### config.mk
export PLATFORM = asap7
export DESIGN_NAME = afifo_rd_drain
export DESIGN_NICKNAME = d
export VERILOG_FILES = /design/src/rtl/afifo_rd_pkg.sv /design/src/rtl/afifo_skid_buf.sv /design/src/rtl/afifo_rd_drain.sv
export SDC_FILE = /design/constraint.sdc
export NUM_CORES = 1
export LEC_CHECK = 0
export BUFFER_PORTS_ARGS = -buffer_cell BUFx4_ASAP7_75t_R
export CORE_MARGIN = 1
export CORE_UTILIZATION = 50
export CORNER = TC
export CTS_BUF_LIST = BUFx16f_ASAP7_75t_R
export CTS_CLUSTER_DIAMETER = 15
export DETAILED_ROUTE_END_ITERATION = 8
export PLACE_DENSITY = 0.83
export REMOVE_ABC_BUFFERS = 1
export SYNTH_ARGS = -nofsm -noshare
export SYNTH_HDL_FRONTEND = slang
export SYNTH_SLANG_ARGS = --single-unit
### constraint.sdc
# times in ps, capacitances in fF
create_clock -name rclk -period 290 [get_ports rclk]
set_input_delay 43.5 -clock rclk [delete_from_list [all_inputs] [get_ports rclk]]
set_output_delay 43.5 -clock rclk [all_outputs]
set_load 1 [all_outputs]
### src/rtl/afifo_rd_pkg.sv
// Shared types for the async-FIFO read-side drain: buffer occupancy states and depth.
// Latency: n/a (declarations only).
// Backpressure: n/a (declarations only).
package afifo_rd_pkg;

  // Entries held between the FIFO read port and the downstream interface
  localparam int BUF_DEPTH = 2;

  // Buffer FSM state is the number of words currently held
  typedef enum logic [1:0] {
    EMPTY = 2'd0,
    ONE   = 2'd1,
    FULL  = 2'd2
  } buf_state_t;

endpackage

### src/rtl/afifo_skid_buf.sv
// Two-entry in-order buffer whose FSM state is its occupancy (EMPTY/ONE/FULL).
// Latency: a pushed word is visible on out_dat one cycle after the push edge.
// Backpressure: out_rdy=0 holds the head word stable; the caller must never push while FULL.
module afifo_skid_buf
  import afifo_rd_pkg::*;
#(
  parameter int DATA_WIDTH = 32
) (
  input  logic                  clk,
  input  logic                  rst,
  input  logic                  push,
  input  logic [DATA_WIDTH-1:0] push_data,
  input  logic                  out_rdy,
  output logic                  out_vld,
  output logic [DATA_WIDTH-1:0] out_dat,
  output buf_state_t            state
);

  buf_state_t            state_q, state_d;
  logic [DATA_WIDTH-1:0] mem_q [BUF_DEPTH];
  logic [DATA_WIDTH-1:0] mem_d [BUF_DEPTH];
  logic                  xfer;

  // A transfer needs a held word and a ready consumer
  assign xfer = (state_q != EMPTY) & out_rdy;

  // State register: occupancy, cleared by synchronous reset
  always_ff @(posedge clk) begin
    if (rst) state_q <= EMPTY;
    else     state_q <= state_d;
  end

  // Next-state: push raises occupancy, transfer lowers it, both together leave it unchanged
  always_comb begin
    state_d = state_q;
    unique case (state_q)
      EMPTY: if (push) state_d = ONE;
      ONE: begin
        if (push && !xfer)      state_d = FULL;
        else if (!push && xfer) state_d = EMPTY;
      end
      FULL:    if (xfer) state_d = ONE;
      default: state_d = EMPTY;
    endcase
  end

  // Storage update: entry 0 is always the oldest word, entry 1 the one behind it
  always_comb begin
    mem_d = mem_q;
    unique case (state_q)
      EMPTY: if (push) mem_d[0] = push_data;
      ONE: begin
        // simultaneous push and transfer: the new word becomes the head directly
        if (push && xfer) mem_d[0] = push_data;
        else if (push)    mem_d[1] = push_data;
      end
      FULL:    if (xfer) mem_d[0] = mem_q[1];
      default: mem_d = mem_q;
    endcase
  end

  // Storage register; cleared on reset so the output reads zero afterwards
  always_ff @(posedge clk) begin
    if (rst) begin
      for (int i = 0; i < BUF_DEPTH; i++) mem_q[i] <= '0;
    end else begin
      mem_q <= mem_d;
    end
  end

  // Outputs: valid whenever anything is held, data is the head entry
  always_comb begin
    out_vld = (state_q != EMPTY);
    out_dat = mem_q[0];
    state   = state_q;
  end

endmodule

### src/rtl/afifo_rd_drain.sv
// Drains an async FIFO read port (FWFT) into a valid/ready stream via a 2-entry buffer.
// Latency: one cycle from the rinc cycle to m_valid when the buffer is empty; 1 word/cycle sustained.
// Backpressure: rinc depends only on registered buffer state, so m_ready never reaches rinc combinationally.
// Build option: define AFIFO_RD_CNT_EN to add the pop_cnt port and its wrapping counter.
module afifo_rd_drain
  import afifo_rd_pkg::*;
#(
  parameter int DATA_WIDTH = 32,
  parameter int CNT_WIDTH  = 16
) (
  input  logic                  rclk,
  input  logic                  rrst,
  input  logic                  rempty,
  input  logic [DATA_WIDTH-1:0] rdata,
  output logic                  rinc,
  input  logic                  drain_en,
  output logic                  m_valid,
  input  logic                  m_ready,
  output logic [DATA_WIDTH-1:0] m_data
`ifdef AFIFO_RD_CNT_EN
  ,
  output logic [CNT_WIDTH-1:0]  pop_cnt
`endif
);

  buf_state_t buf_state;

  // Pop whenever allowed, data is present and the buffer has room; never during reset
  always_comb begin
    rinc = drain_en & ~rempty & (buf_state != FULL) & ~rrst;
  end

  afifo_skid_buf #(
    .DATA_WIDTH(DATA_WIDTH)
  ) u_buf (
    .clk      (rclk),
    .rst      (rrst),
    .push     (rinc),
    .push_data(rdata),
    .out_rdy  (m_ready),
    .out_vld  (m_valid),
    .out_dat  (m_data),
    .state    (buf_state)
  );

`ifdef AFIFO_RD_CNT_EN
  logic [CNT_WIDTH-1:0] pop_cnt_q, pop_cnt_d;

  // Next count: one per popped word, wrapping naturally at all-ones
  always_comb begin
    pop_cnt_d = pop_cnt_q;
    if (rinc) pop_cnt_d = pop_cnt_q + 1'b1;
  end

  // Count register, cleared by reset
  always_ff @(posedge rclk) begin
    if (rrst) pop_cnt_q <= '0;
    else      pop_cnt_q <= pop_cnt_d;
  end

  assign pop_cnt = pop_cnt_q;
`else
  // No counter in this build; the empty block keeps CNT_WIDTH referenced
  if (CNT_WIDTH < 1) begin : g_no_cnt
  end
`endif

endmodule

-- Yosys cells after proc, flatten, opt, wreduce, memory -nomap -nowiden
Cells that the tools add are included.
- logic and storage cells: 37
- register bits after elaboration: 66
- muxes and demuxes: 9
- reduce and logical (&&, ||, !) cells: 11
- bitwise logic cells: 7
- eq/ne operators: 7
- operators by type and width (kind ; number):
    32-bit two-way mux ; 3
    32-bit case mux with 3 select lines ; 1
    2-bit two-way mux ; 4
    2-bit by 1-bit != test with 1-bit output, second input constant ; 3
    2-bit case mux with 3 select lines ; 1
    3-bit AND reduction ; 2
    1-bit bitwise AND ; 4
    4-bit AND reduction ; 1
    1-bit logical AND ; 3
    3-bit by 1-bit != test with 1-bit output, second input constant ; 1
    1-bit inverter ; 3
    3-bit nonzero test ; 1
    2-bit by 1-bit == test with 1-bit output, second input constant ; 1
    2-bit == test, second input constant ; 1
    1-bit zero test ; 2
    2-bit zero test ; 1
    2-bit != test, second input constant ; 1
    2-bit nonzero test ; 1

-- Longest topological paths before layout
Gate-level depths: netlist of run 1.
- word-level depth: 9
- mapped depth: 7
- depth with buffers taken out: 4

-- By module
Synthesis of run 1 repeated with hierarchy kept, for this count alone.
- cells, all modules: 407
- area, all modules: 48.391 um^2
- by module, submodules not included (module ; cells an instance ; area an instance (um^2) ; sequential area each (um^2) ; instances):
    afifo_skid_buf ; 404 ; 48.143 ; 19.246 ; 1
    afifo_rd_drain ; 3 ; 0.248 ; 0.000 ; 1

-- Worst setup path after synthesis of run 1
OpenSTA, ideal clock, no wires.
- kind: reg2reg
- start point: reg u_buf.state_q[0], in the netlist u_buf.state[0]
- end point: reg u_buf.mem_q[10] (netlist bit)
- setup slack: 33.4 ps
- cell stages (with the launch flop): 8
- arrival time: 236.5 ps
- buffers on the path: 3
- cells stage by stage: DFFHQNx1 > BUFx3 > OR2x2 > OR5x1 > BUFx6f > BUFx12f > NAND2x1 > OA211x2
- longest elaborated chain between the ends: 6
- elaborated cells between the ends (all ways): 9
- those cells by class: eq/ne: 2; bitwise: 4; reduce/logical: 3
- ends and longest elaborated chain (what ; RTL line ; RTL):
    start: declaration ; afifo_skid_buf.sv:19 ; buf_state_t state_q, state_d;
    start signal: assignment ; afifo_skid_buf.sv:30 ; else state_q <= state_d;
    2-bit != test ; afifo_rd_drain.sv:30 ; rinc = drain_en & ~rempty & (buf_state != FULL) & ~rrst;
    1-bit bitwise AND (2 in series) ; afifo_rd_drain.sv:30 ;
    1-bit logical AND ; afifo_skid_buf.sv:54 ; if (push && xfer) mem_d[0] = push_data;
    1-bit inverter (no line) ; -- ;
    3-bit AND reduction (no line) * ; -- ;
    end signal: assignment ; afifo_skid_buf.sv:67 ; mem_q <= mem_d;
    end: declaration ; afifo_skid_buf.sv:20 ; logic [DATA_WIDTH-1:0] mem_q [BUF_DEPTH];
Every way passes the cells marked *; elsewhere a longest branch is shown, timed or not.
A chain may end at the register's enable or synchronous reset.

-- Worst setup path after layout of run 1
- start point: reg u_buf.state_q[0], in the netlist u_buf.state[0]
- end point: reg u_buf.mem_q (netlist bit u_buf.out_dat[5])
- longest elaborated chain between the ends: 6
- elaborated cells between the ends (all ways): 15
- those cells by class: eq/ne: 6; mux: 1; bitwise: 3; reduce/logical: 5
- ends and longest elaborated chain (what ; RTL line):
    2-bit != test ; afifo_rd_drain.sv:30
    1-bit bitwise AND (2 in series) ; afifo_rd_drain.sv:30
    1-bit logical AND ; afifo_skid_buf.sv:54
    2-bit by 1-bit != test with 1-bit output (no line) ; --
    4-bit AND reduction (no line) ; --
Parallel ways exist; a longest one is shown, timed or not.

==> metrics, run 1 <==
Filler Cell Count=556; Pwr Density=11,500 mW/mm^2; DR WL/cell=1.81 um; final hold vios=0; placed inst area=56.5 um^2; Die Footprint=around 150 um^2; Hold-fix buffers, CTS=0; Remaining Overflow, GRT=0; Setup Viol. Count Final=0; worst path required time=~320 ps; Sink Count=66; number of core rows=37; H-tree depth=3; delay-heaviest family, CP=buffers and inverters; Yosys top cell by area=DFFHQNx1; Max Clock Skew=roughly 3 ps; Primary FF master, synth=DFFHQNx1; via count=between 3,000 and 4,000; HPWL Detailed=just over 600 um; sw frac=22.2%; Via-to-Cell Ratio=approximately 7; Yosys top cell area share=a little under two fifths; share of cells above drive strength 1=between 30% and 40%; Clock power frac=between 40% and 50%; Slew headroom=between 60 and 70%; maximum number of pins on one net before global-route repair=65; power share of the combinational group=about a tenth; 1st-iter DRT viols=around 130; Reg power frac=roughly two fifths; syn_area_per_cell=approximately 0.12 um^2; first-pass GRT wire length=approximately 1.5 mm; Synth Warn #=1; Arr. time, crit path=about 320 ps; cell area after layout=approximately 60 um^2; WHS=roughly 21 ps; most common cell in the netlist=INVx1; antenna fix cells=0; MaxCap Viol Count=0; post-synthesis cell type count=18; Worst-path clk slew=roughly 9.6 ps; crit-path max cell delay=approximately 63 ps; measured slew at the worst slew-check pin=around 110 ps; GRT Resource Usage Total=7.86%; DRT Wirelength=approximately 930 um; area occupied by multi-input gates=23.5 um^2; Area Growth Syn to Fin=15.9%; CP endpoint kind=flip-flop; IO Port Bufs=70; Worst Setup Start Kind=flip-flop; Max VDD drop=between 4 and 5 mV; # DRC=0; status=complete, no violations; max frequency=between 3000 and 4000 MHz; CTS tree=built; P_int=between 500 and 600 uW; cell mode on critical path=BUFx6f; WS Path Type=reg -> reg; # nets final=between 400 and 500; worst hold path class=in -> reg; leakage=0.0603 uW; FF+latch area=around 19 um^2; worst-path maximum fanout=64; max-slew violations=0; post-CTS setup buffers=0; WP buf/inv=3; Tcrit/Tclk final=between 90% and 100%; I/O pin count=71; Worst path slowest cell=DFFHQNx1; root buffer cell=BUFx16f; Seq/Total Area, Yosys=37.3%; post-synthesis instance total=416; Final Critical Period=between 200 and 300 ps; core area=101 um^2; RePlAce Congestion=0.539; synth top area cells=DFFHQNx1 37%, AOI221x1 13%, AND3x1 11%, BUFx2 8.6%, OA211x2 7.2%; CTS Buf Count=9; Post-synth top cells=70 x INVx1, 66 x DFFHQNx1, 64 x AND3x1; starting density of the core=approximately 51%; vias in the first global route=between 3,000 and 4,000; post-synthesis sequential element count=66; Util after Layout=approximately three fifths; DIE WIDTH=about 12 um; RSZ-0062 raised after global routing=false; Netlist Area Pre-Place=51.6 um^2; Synth async-reset ratio=0%; Post-DRT Antenna Nets=0; Die Y=~12 um; DR pass1 iterations=4; Post-CTS Resized=0; Psw=153 uW; CP cell instances=BUFx6f, INVx1, OR3x1, BUFx6f, AND3x1, OA21x2; clk buf depth=2; worst skew pair latency=between 40 and 50 ps
## path summary, 6_finish.rpt
| check | startpoint | to | slack, ps | depth (start not counted) |
|---|---|---|---|---|
| worst max register to register | u_buf.state[0]$_SDFFE_PP0P_ | u_buf.out_dat[5]$_SDFFE_PP0P_ | 4 | 6 |
| worst min register to register | u_buf.out_dat[22]$_SDFFE_PP0P_ | u_buf.out_dat[22]$_SDFFE_PP0P_ | 81 | 3 |
| worst max-delay path | u_buf.state[0]$_SDFFE_PP0P_ | u_buf.out_dat[5]$_SDFFE_PP0P_ | 4 | 6 |
| worst min-delay path | rrst | u_buf.state[0]$_SDFFE_PP0P_ | 21 | 2 |
## kinds of logic (layout without fill, tap and decap cells)
kind of cell	after synthesis	count (layout)	synth area share (%)
and+or+nand+nor	108	108	18.5
DFF	66	66	37.3
buffers and inverters	141	167	17.0
AOI/OAI and AO/OA	101	101	27.2
## cells in the final DEF, fill, tap and decap left out, types with 2 or more instances in the layout
master / synthesis / routed
INVx1: 70 / 71
BUFx4: 0 / 70
DFFHQNx1: 66 / 66
AND3x1: 64 / 64
NAND2x1: 35 / 35
OA21x2: 33 / 33
AOI221x1: 32 / 32
OA211x2: 32 / 32
BUFx16f: 0 / 9
BUFx6f: 1 / 6
INVx2: 0 / 5
BUFx3: 7 / 5
OR3x1: 3 / 3
AO21x1: 3 / 3
NOR2x1: 2 / 2
OR5x1: 2 / 2
## power by group through the flow
stage / combinational, uW / sequential, uW / clock, uW
final: 66.9 / 286 / 336
after global placement: 66.3 / 292 / 0
after CTS: 67.4 / 286 / 338
after detailed placement: 67.1 / 292 / 0
after global routing: 70.4 / 286 / 349
after floorplan: 34.5 / 294 / 0
## stage by stage
step,power [uW],setup WS [ps],TNS (ps),std cells
after detailed placement,359,14.9,0,500
final,689,4.46,0,516
after CTS,691,4.33,0,516
after global placement,358,20.8,0,500
after global routing,705,2.20,0,516
after floorplan,328,-203,-12525,345
## metal layers
layer / track usage, % / up-vias / wire, um
M1: - / 1424 / -
M2: 17.6 / 1885 / 352
M3: 15.6 / 237 / 457
M4: 2.39 / 50 / 89
M5: 2.89 / 0 / 35
M6: 0 / 0 / 0
M7: 0 / - / 0
## cell type report
cell class / count / area share, %
Clock buffer: 9 / 4.83
Clock inverter: 7 / 0.634
Inverter: 70 / 5.17
Multi-Input combinational cell: 209 / 39.4
Sequential cell: 66 / 32.2
Tap cell: 74 / 3.61
Timing Repair Buffer: 81 / 14.2
## sequential cells by signal, indices dropped and copies added, names as in the netlist
register and count:
u_buf.mem_q 32, u_buf.out_dat 32, u_buf.state 2
Power figures use the tool's default switching activity.
==> inputs of run 2 (changes only) <==
--- a/config.mk
+++ b/config.mk
@@ -12,8 +12,7 @@
 export CTS_BUF_LIST = BUFx16f_ASAP7_75t_R
 export CTS_CLUSTER_DIAMETER = 15
 export DETAILED_ROUTE_END_ITERATION = 8
-export PLACE_DENSITY = 0.83
-export REMOVE_ABC_BUFFERS = 1
+export PLACE_DENSITY = 0.86
 export SYNTH_ARGS = -nofsm -noshare
 export SYNTH_HDL_FRONTEND = slang
 export SYNTH_SLANG_ARGS = --single-unit
==> constraint.sdc (replaced) <==
# times in ps, capacitances in fF
create_clock -name rclk -period 247 [get_ports rclk]
set_input_delay 37.05 -clock rclk [delete_from_list [all_inputs] [get_ports rclk]]
set_output_delay 37.05 -clock rclk [all_outputs]
set_load 1 [all_outputs]
==> metrics, run 2 (synthesized netlist as in run 1, its figures left out) <==
root buffer cell=BUFx16f; H-tree depth=3; Max Clock Skew=approximately 3.3 ps; Sink Count=66; HPWL Detailed=between 600 and 700 um; Worst Setup Start Kind=flip-flop; Slew headroom=a little under three quarters; Psw=about 200 uW; setup TNS=-497 ps; Setup Viol. Count Final=between 60 and 70; starting density of the core=51.1%; P_int=between 600 and 700 uW; worst path required time=280 ps; I/O pin count=~70; RePlAce Congestion=roughly 0.53; 1st-iter DRT viols=90; # nets final=500; final hold vios=0; MaxCap Viol Count=0; Tcrit/Tclk final=106%; core area=101 um^2; worst-path maximum fanout=5; WS Path Type=reg -> reg; status=finished, violations left; max-slew violations=0; RSZ-0062 raised after global routing=true; sw frac=22.8%; DRT Wirelength=between 1 and 1.5 mm; Die Y=12.2 um; failing checks=negative setup slack; via count=around 3,800; Max VDD drop=7.01 mV; Area Growth Syn to Fin=26.1%; Via-to-Cell Ratio=7.06; Post-DRT Antenna Nets=0; DIE WIDTH=approximately 12 um; Reg power frac=between 30% and 40%; maximum number of pins on one net before global-route repair=41; Arr. time, crit path=between 200 and 300 ps; FF-to-FF setup slack=-14 ps; WHS=around 12 ps; measured slew at the worst slew-check pin=a little over 90 ps; Final Critical Period=261 ps; max frequency=3830 MHz; final setup margin=-14.1 ps; GRT Resource Usage Total=under 10%; Remaining Overflow, GRT=0; antenna fix cells=0; Mapped Nets=between 400 and 500; IO Port Bufs=70; worst hold path class=in -> reg; most common cell after layout, fill and taps aside=BUFx4; first-pass GRT wire length=about 1.8 mm; number of core rows=37; # DRC=0; Pwr Density=roughly 13,000 mW/mm^2; Filler Cell Count=about 460; Util after Layout=64.4%; commonest cells after routing, fill and taps aside=70 x BUFx4, 68 x INVx1, 66 x DFFHQNx1; CTS tree=built; DR pass1 iterations=4; worst skew pair latency=around 47 ps; power share of the combinational group=10.4%; DR WL/cell=2.02 um; Clock power frac=50.8%; share of cells above drive strength 1=approximately 46%; Worst-path clk slew=around 11 ps; CP endpoint kind=flip-flop; CTS Buf Count=9; Die Footprint=around 150 um^2; clk buf depth=2; leakage=between 0.07 and 0.08 uW; vias in the first global route=~3,700
run 2: cell count changes in the layout (fill, tap and decap cells not counted), moves of 2 or more:
cell / before / now
BUFx3: 5 / 18
BUFx6f: 6 / 8
BUFx12f: 0 / 5
NAND2x1: 35 / 13
BUFx4f: 0 / 3
BUFx10: 0 / 2
INVx1: 71 / 68
INVx5: 0 / 2
NAND2x2: 0 / 22
run 2: final cells by class:
class	count	area (um^2)	area share (%)
clock inverter	6	0.452	0.695
multi-input combinational	209	24.8	38.2
tap	74	2.16	3.32
clock buffer	10	3.21	4.93
inverter	70	3.09	4.75
timing repair buffer	107	12.0	18.5
sequential	66	19.2	29.6
run 2: what timing repair did:
action / in CTS / in global routing
setup buffers: 8 / 2
pin swaps: 15 / 6
hold buffers: 0 / 0
resized for setup: 32 / 20
cloned: 8 / 0
endpoints found under the setup margin: 53 / 67
run 2: worst max-delay path, cell delays in order (launching register included):
cell,delay [ps]
DFFHQNx1,53
BUFx3,26
OR2x2,25
OR5x2,53
BUFx6f,27
BUFx12f,22
NAND2x2,10
OA211x2,28
run 2: power by group through the flow:
stage / Clock [uW] / Sequential (uW) / Combinational, uW
4_1_cts: 442 / 335 / 88.0
3_5_place_dp: 0 / 343 / 80.7
6_report: 439 / 335 / 89.5
3_3_place_gp: 0 / 342 / 79.6
5_1_grt: 453 / 336 / 93.0
2_1_floorplan: 0 / 342 / 53.2
run 2: worst paths after layout:
kind | startpoint | to | depth (start not counted)
hold / removal | rrst | u_buf.state[0]$_SDFFE_PP0P_ | 2
setup reg to reg | u_buf.state[0]$_SDFFE_PP0P_ | u_buf.mem_q[7]$_SDFFE_PP0P_ | 7
hold reg to reg | u_buf.out_dat[5]$_SDFFE_PP0P_ | u_buf.out_dat[5]$_SDFFE_PP0P_ | 3
setup / recovery | u_buf.state[0]$_SDFFE_PP0P_ | u_buf.mem_q[7]$_SDFFE_PP0P_ | 7
run 2: stage by stage:
step                      instance area (um^2)  worst slack, ps  instances  total power, uW
final                                     65.0            -14.1        542              864
after floorplan                           51.6            -7.07        416              395
after global placement                    57.2            -8.58        508              422
after CTS                                 63.6            -7.15        540              865
after detailed placement                  57.2            -17.1        508              423
after global routing                      65.0            -19.1        542              882
run 2: layer usage:
| layer | wire (um) | share of wire (%) | global-route usage [%] | vias to the layer above |
|---|---|---|---|---|
| M7 | 0 | 0 | 0 | - |
| M6 | 0 | 0 | 0 | 0 |
| M5 | 50 | 4.6 | 3.42 | 0 |
| M4 | 107 | 9.8 | 3.41 | 53 |
| M3 | 559 | 51 | 19.1 | 248 |
| M2 | 377 | 34 | 18.8 | 2048 |
| M1 | - | - | - | 1476 |
==> inputs of run 3 (changes only) <==
--- a/config.mk
+++ b/config.mk
@@ -13,6 +13,7 @@
 export CTS_CLUSTER_DIAMETER = 15
 export DETAILED_ROUTE_END_ITERATION = 8
 export PLACE_DENSITY = 0.86
+export REMOVE_ABC_BUFFERS = 1
 export SYNTH_ARGS = -nofsm -noshare
 export SYNTH_HDL_FRONTEND = slang
 export SYNTH_SLANG_ARGS = --single-unit
==> metrics, run 3 (synthesized netlist as in run 1, its figures left out) <==
DRT Wirelength=1.07 mm; Remaining Overflow, GRT=0; CTS Buf Count=9; Worst Setup Start Kind=flip-flop; I/O pin count=71; RSZ-0062 raised after global routing=true; most common cell after layout, fill and taps aside=BUFx4; Reg power frac=between 40% and 50%; Area Growth Syn to Fin=20.4%; CTS tree=built; maximum number of pins on one net before global-route repair=37; Die Y=12.2 um; Die Footprint=between 100 and 150 um^2; H-tree depth=3; DR pass1 iterations=3; Tcrit/Tclk final=108%; measured slew at the worst slew-check pin=82.9 ps; DR WL M4=around 110 um; # nets final=490; max frequency=approximately 3700 MHz; Max VDD drop=slightly below 7 mV; P_int=635 uW; IO Port Bufs=70; max-slew violations=0; Slew headroom=74.1%; DIE WIDTH=12.2 um; MaxCap Viol Count=0; vias in the first global route=around 3,500; Util after Layout=between 60% and 70%; share of cells above drive strength 1=about two fifths; first-pass GRT wire length=~1.7 mm; leakage=around 0.066 uW; Clock power frac=roughly half; Max Clock Skew=3.82 ps; DR WL/cell=roughly 2 um; power share of the combinational group=approximately a tenth; worst path required time=~280 ps; antenna fix cells=0; clk buf depth=2; Pwr Density=roughly 13,000 mW/mm^2; Final Critical Period=267 ps; via count=~3,800; 1st-iter DRT viols=between 100 and 150; CP endpoint kind=flip-flop; wire length on M2=approximately 420 um; failing checks=negative setup slack; sw frac=a little under a quarter; worst-path maximum fanout=17; worst hold path class=in -> reg; setup TNS=-619 ps; commonest cells after routing, fill and taps aside=71 x BUFx4, 69 x INVx1, 66 x DFFHQNx1; starting density of the core=roughly half; core area=a little over 100 um^2; root buffer cell=BUFx16f; # DRC=0; RePlAce Congestion=between 0.5 and 0.6; Post-DRT Antenna Nets=0; M3 wire length=around 500 um; final setup margin=-20.2 ps; number of core rows=37; DP Cell Count=about 510; Setup Viol. Count Final=a little under 60; Worst-path clk slew=between 9 and 10 ps; WS Path Type=reg -> reg; Arr. time, crit path=about 300 ps; status=finished, violations left; Cell Count, Final, Fillers Out=between 500 and 600; Psw=~180 uW; HPWL Detailed=roughly 650 um; GRT Resource Usage Total=8.70%; Via-to-Cell Ratio=about 7.1; worst skew pair latency=between 40 and 50 ps; final hold vios=0; Sink Count=66
-- run 3: changes by cell type in the layout (fill, tap and decap cells not counted), sizes merged --
| cell | delta |
|---|---|
| BUF | -11 |
-- run 3: power by group through the flow --
| stage | logic, uW | clock network (uW) | registers, uW |
|---|---|---|---|
| finish | 87.5 | 397 | 335 |
| global route | 91.6 | 411 | 335 |
| CTS | 83.6 | 397 | 336 |
| detailed placement | 79.2 | 0 | 343 |
| global placement | 78.4 | 0 | 343 |
| floorplan | 40.4 | 0 | 345 |
-- run 3: timing repair --
action | 4_1_cts | 5_1_grt
setup buffers | 1 | 3
pin swaps | 10 | 1
cloned | 5 | 2
endpoints found under the setup margin | 65 | 66
resized for setup | 19 | 9
hold buffers | 0 | 0
-- run 3: final timing paths --
| check | from | to | slack [ps] | cells after the start |
|---|---|---|---|---|
| worst max-delay path | u_buf.state[0]$_SDFFE_PP0P_ | u_buf.mem_q[4]$_SDFFE_PP0P_ | -20 | 6 |
| worst min-delay path | rrst | u_buf.state[0]$_SDFFE_PP0P_ | 13 | 2 |
| worst max register to register | u_buf.state[0]$_SDFFE_PP0P_ | u_buf.mem_q[4]$_SDFFE_PP0P_ | -20 | 6 |
| worst min register to register | u_buf.out_dat[24]$_SDFFE_PP0P_ | u_buf.out_dat[24]$_SDFFE_PP0P_ | 81 | 3 |
-- run 3: layout make-up --
cell class | count | area, um^2
inverter | 70 | 3.09
fill | 485 | 38.8
multi-input combinational | 209 | 23.6
clock inverter | 6 | 0.350
tap | 74 | 2.16
sequential | 66 | 19.2
timing repair buffer | 97 | 10.8
clock buffer | 9 | 2.89
-- run 3: critical path, stage by stage (launching register included) --
cell	delay (ps)
DFFHQNx1	56
BUFx3	27
OR2x2	25
OR5x1	57
BUFx10	41
NAND2x1	14
OA211x2	27
-- run 3: through the flow --
stage / power [uW] / area, um^2 / hold slack [ps] / setup WS (ps)
finish: 820 / 62.1 / 12.9 / -20.2
global route: 838 / 62.1 / 11.6 / -23.8
CTS: 816 / 61.3 / 11.1 / -17.5
detailed placement: 422 / 56.8 / 60.8 / -13.9
global placement: 421 / 56.8 / 60.8 / -8.34
floorplan: 385 / 45.8 / 31.8 / -246
-- run 3: layer usage --
metal	vias up	global-route usage [%]	part of all wire, %
M1	1455	-	-
M2	2039	20.3	39
M3	246	15.9	47
M4	43	3.31	10
M5	0	3.39	3.7
M6	0	0	0
M7	-	0	0
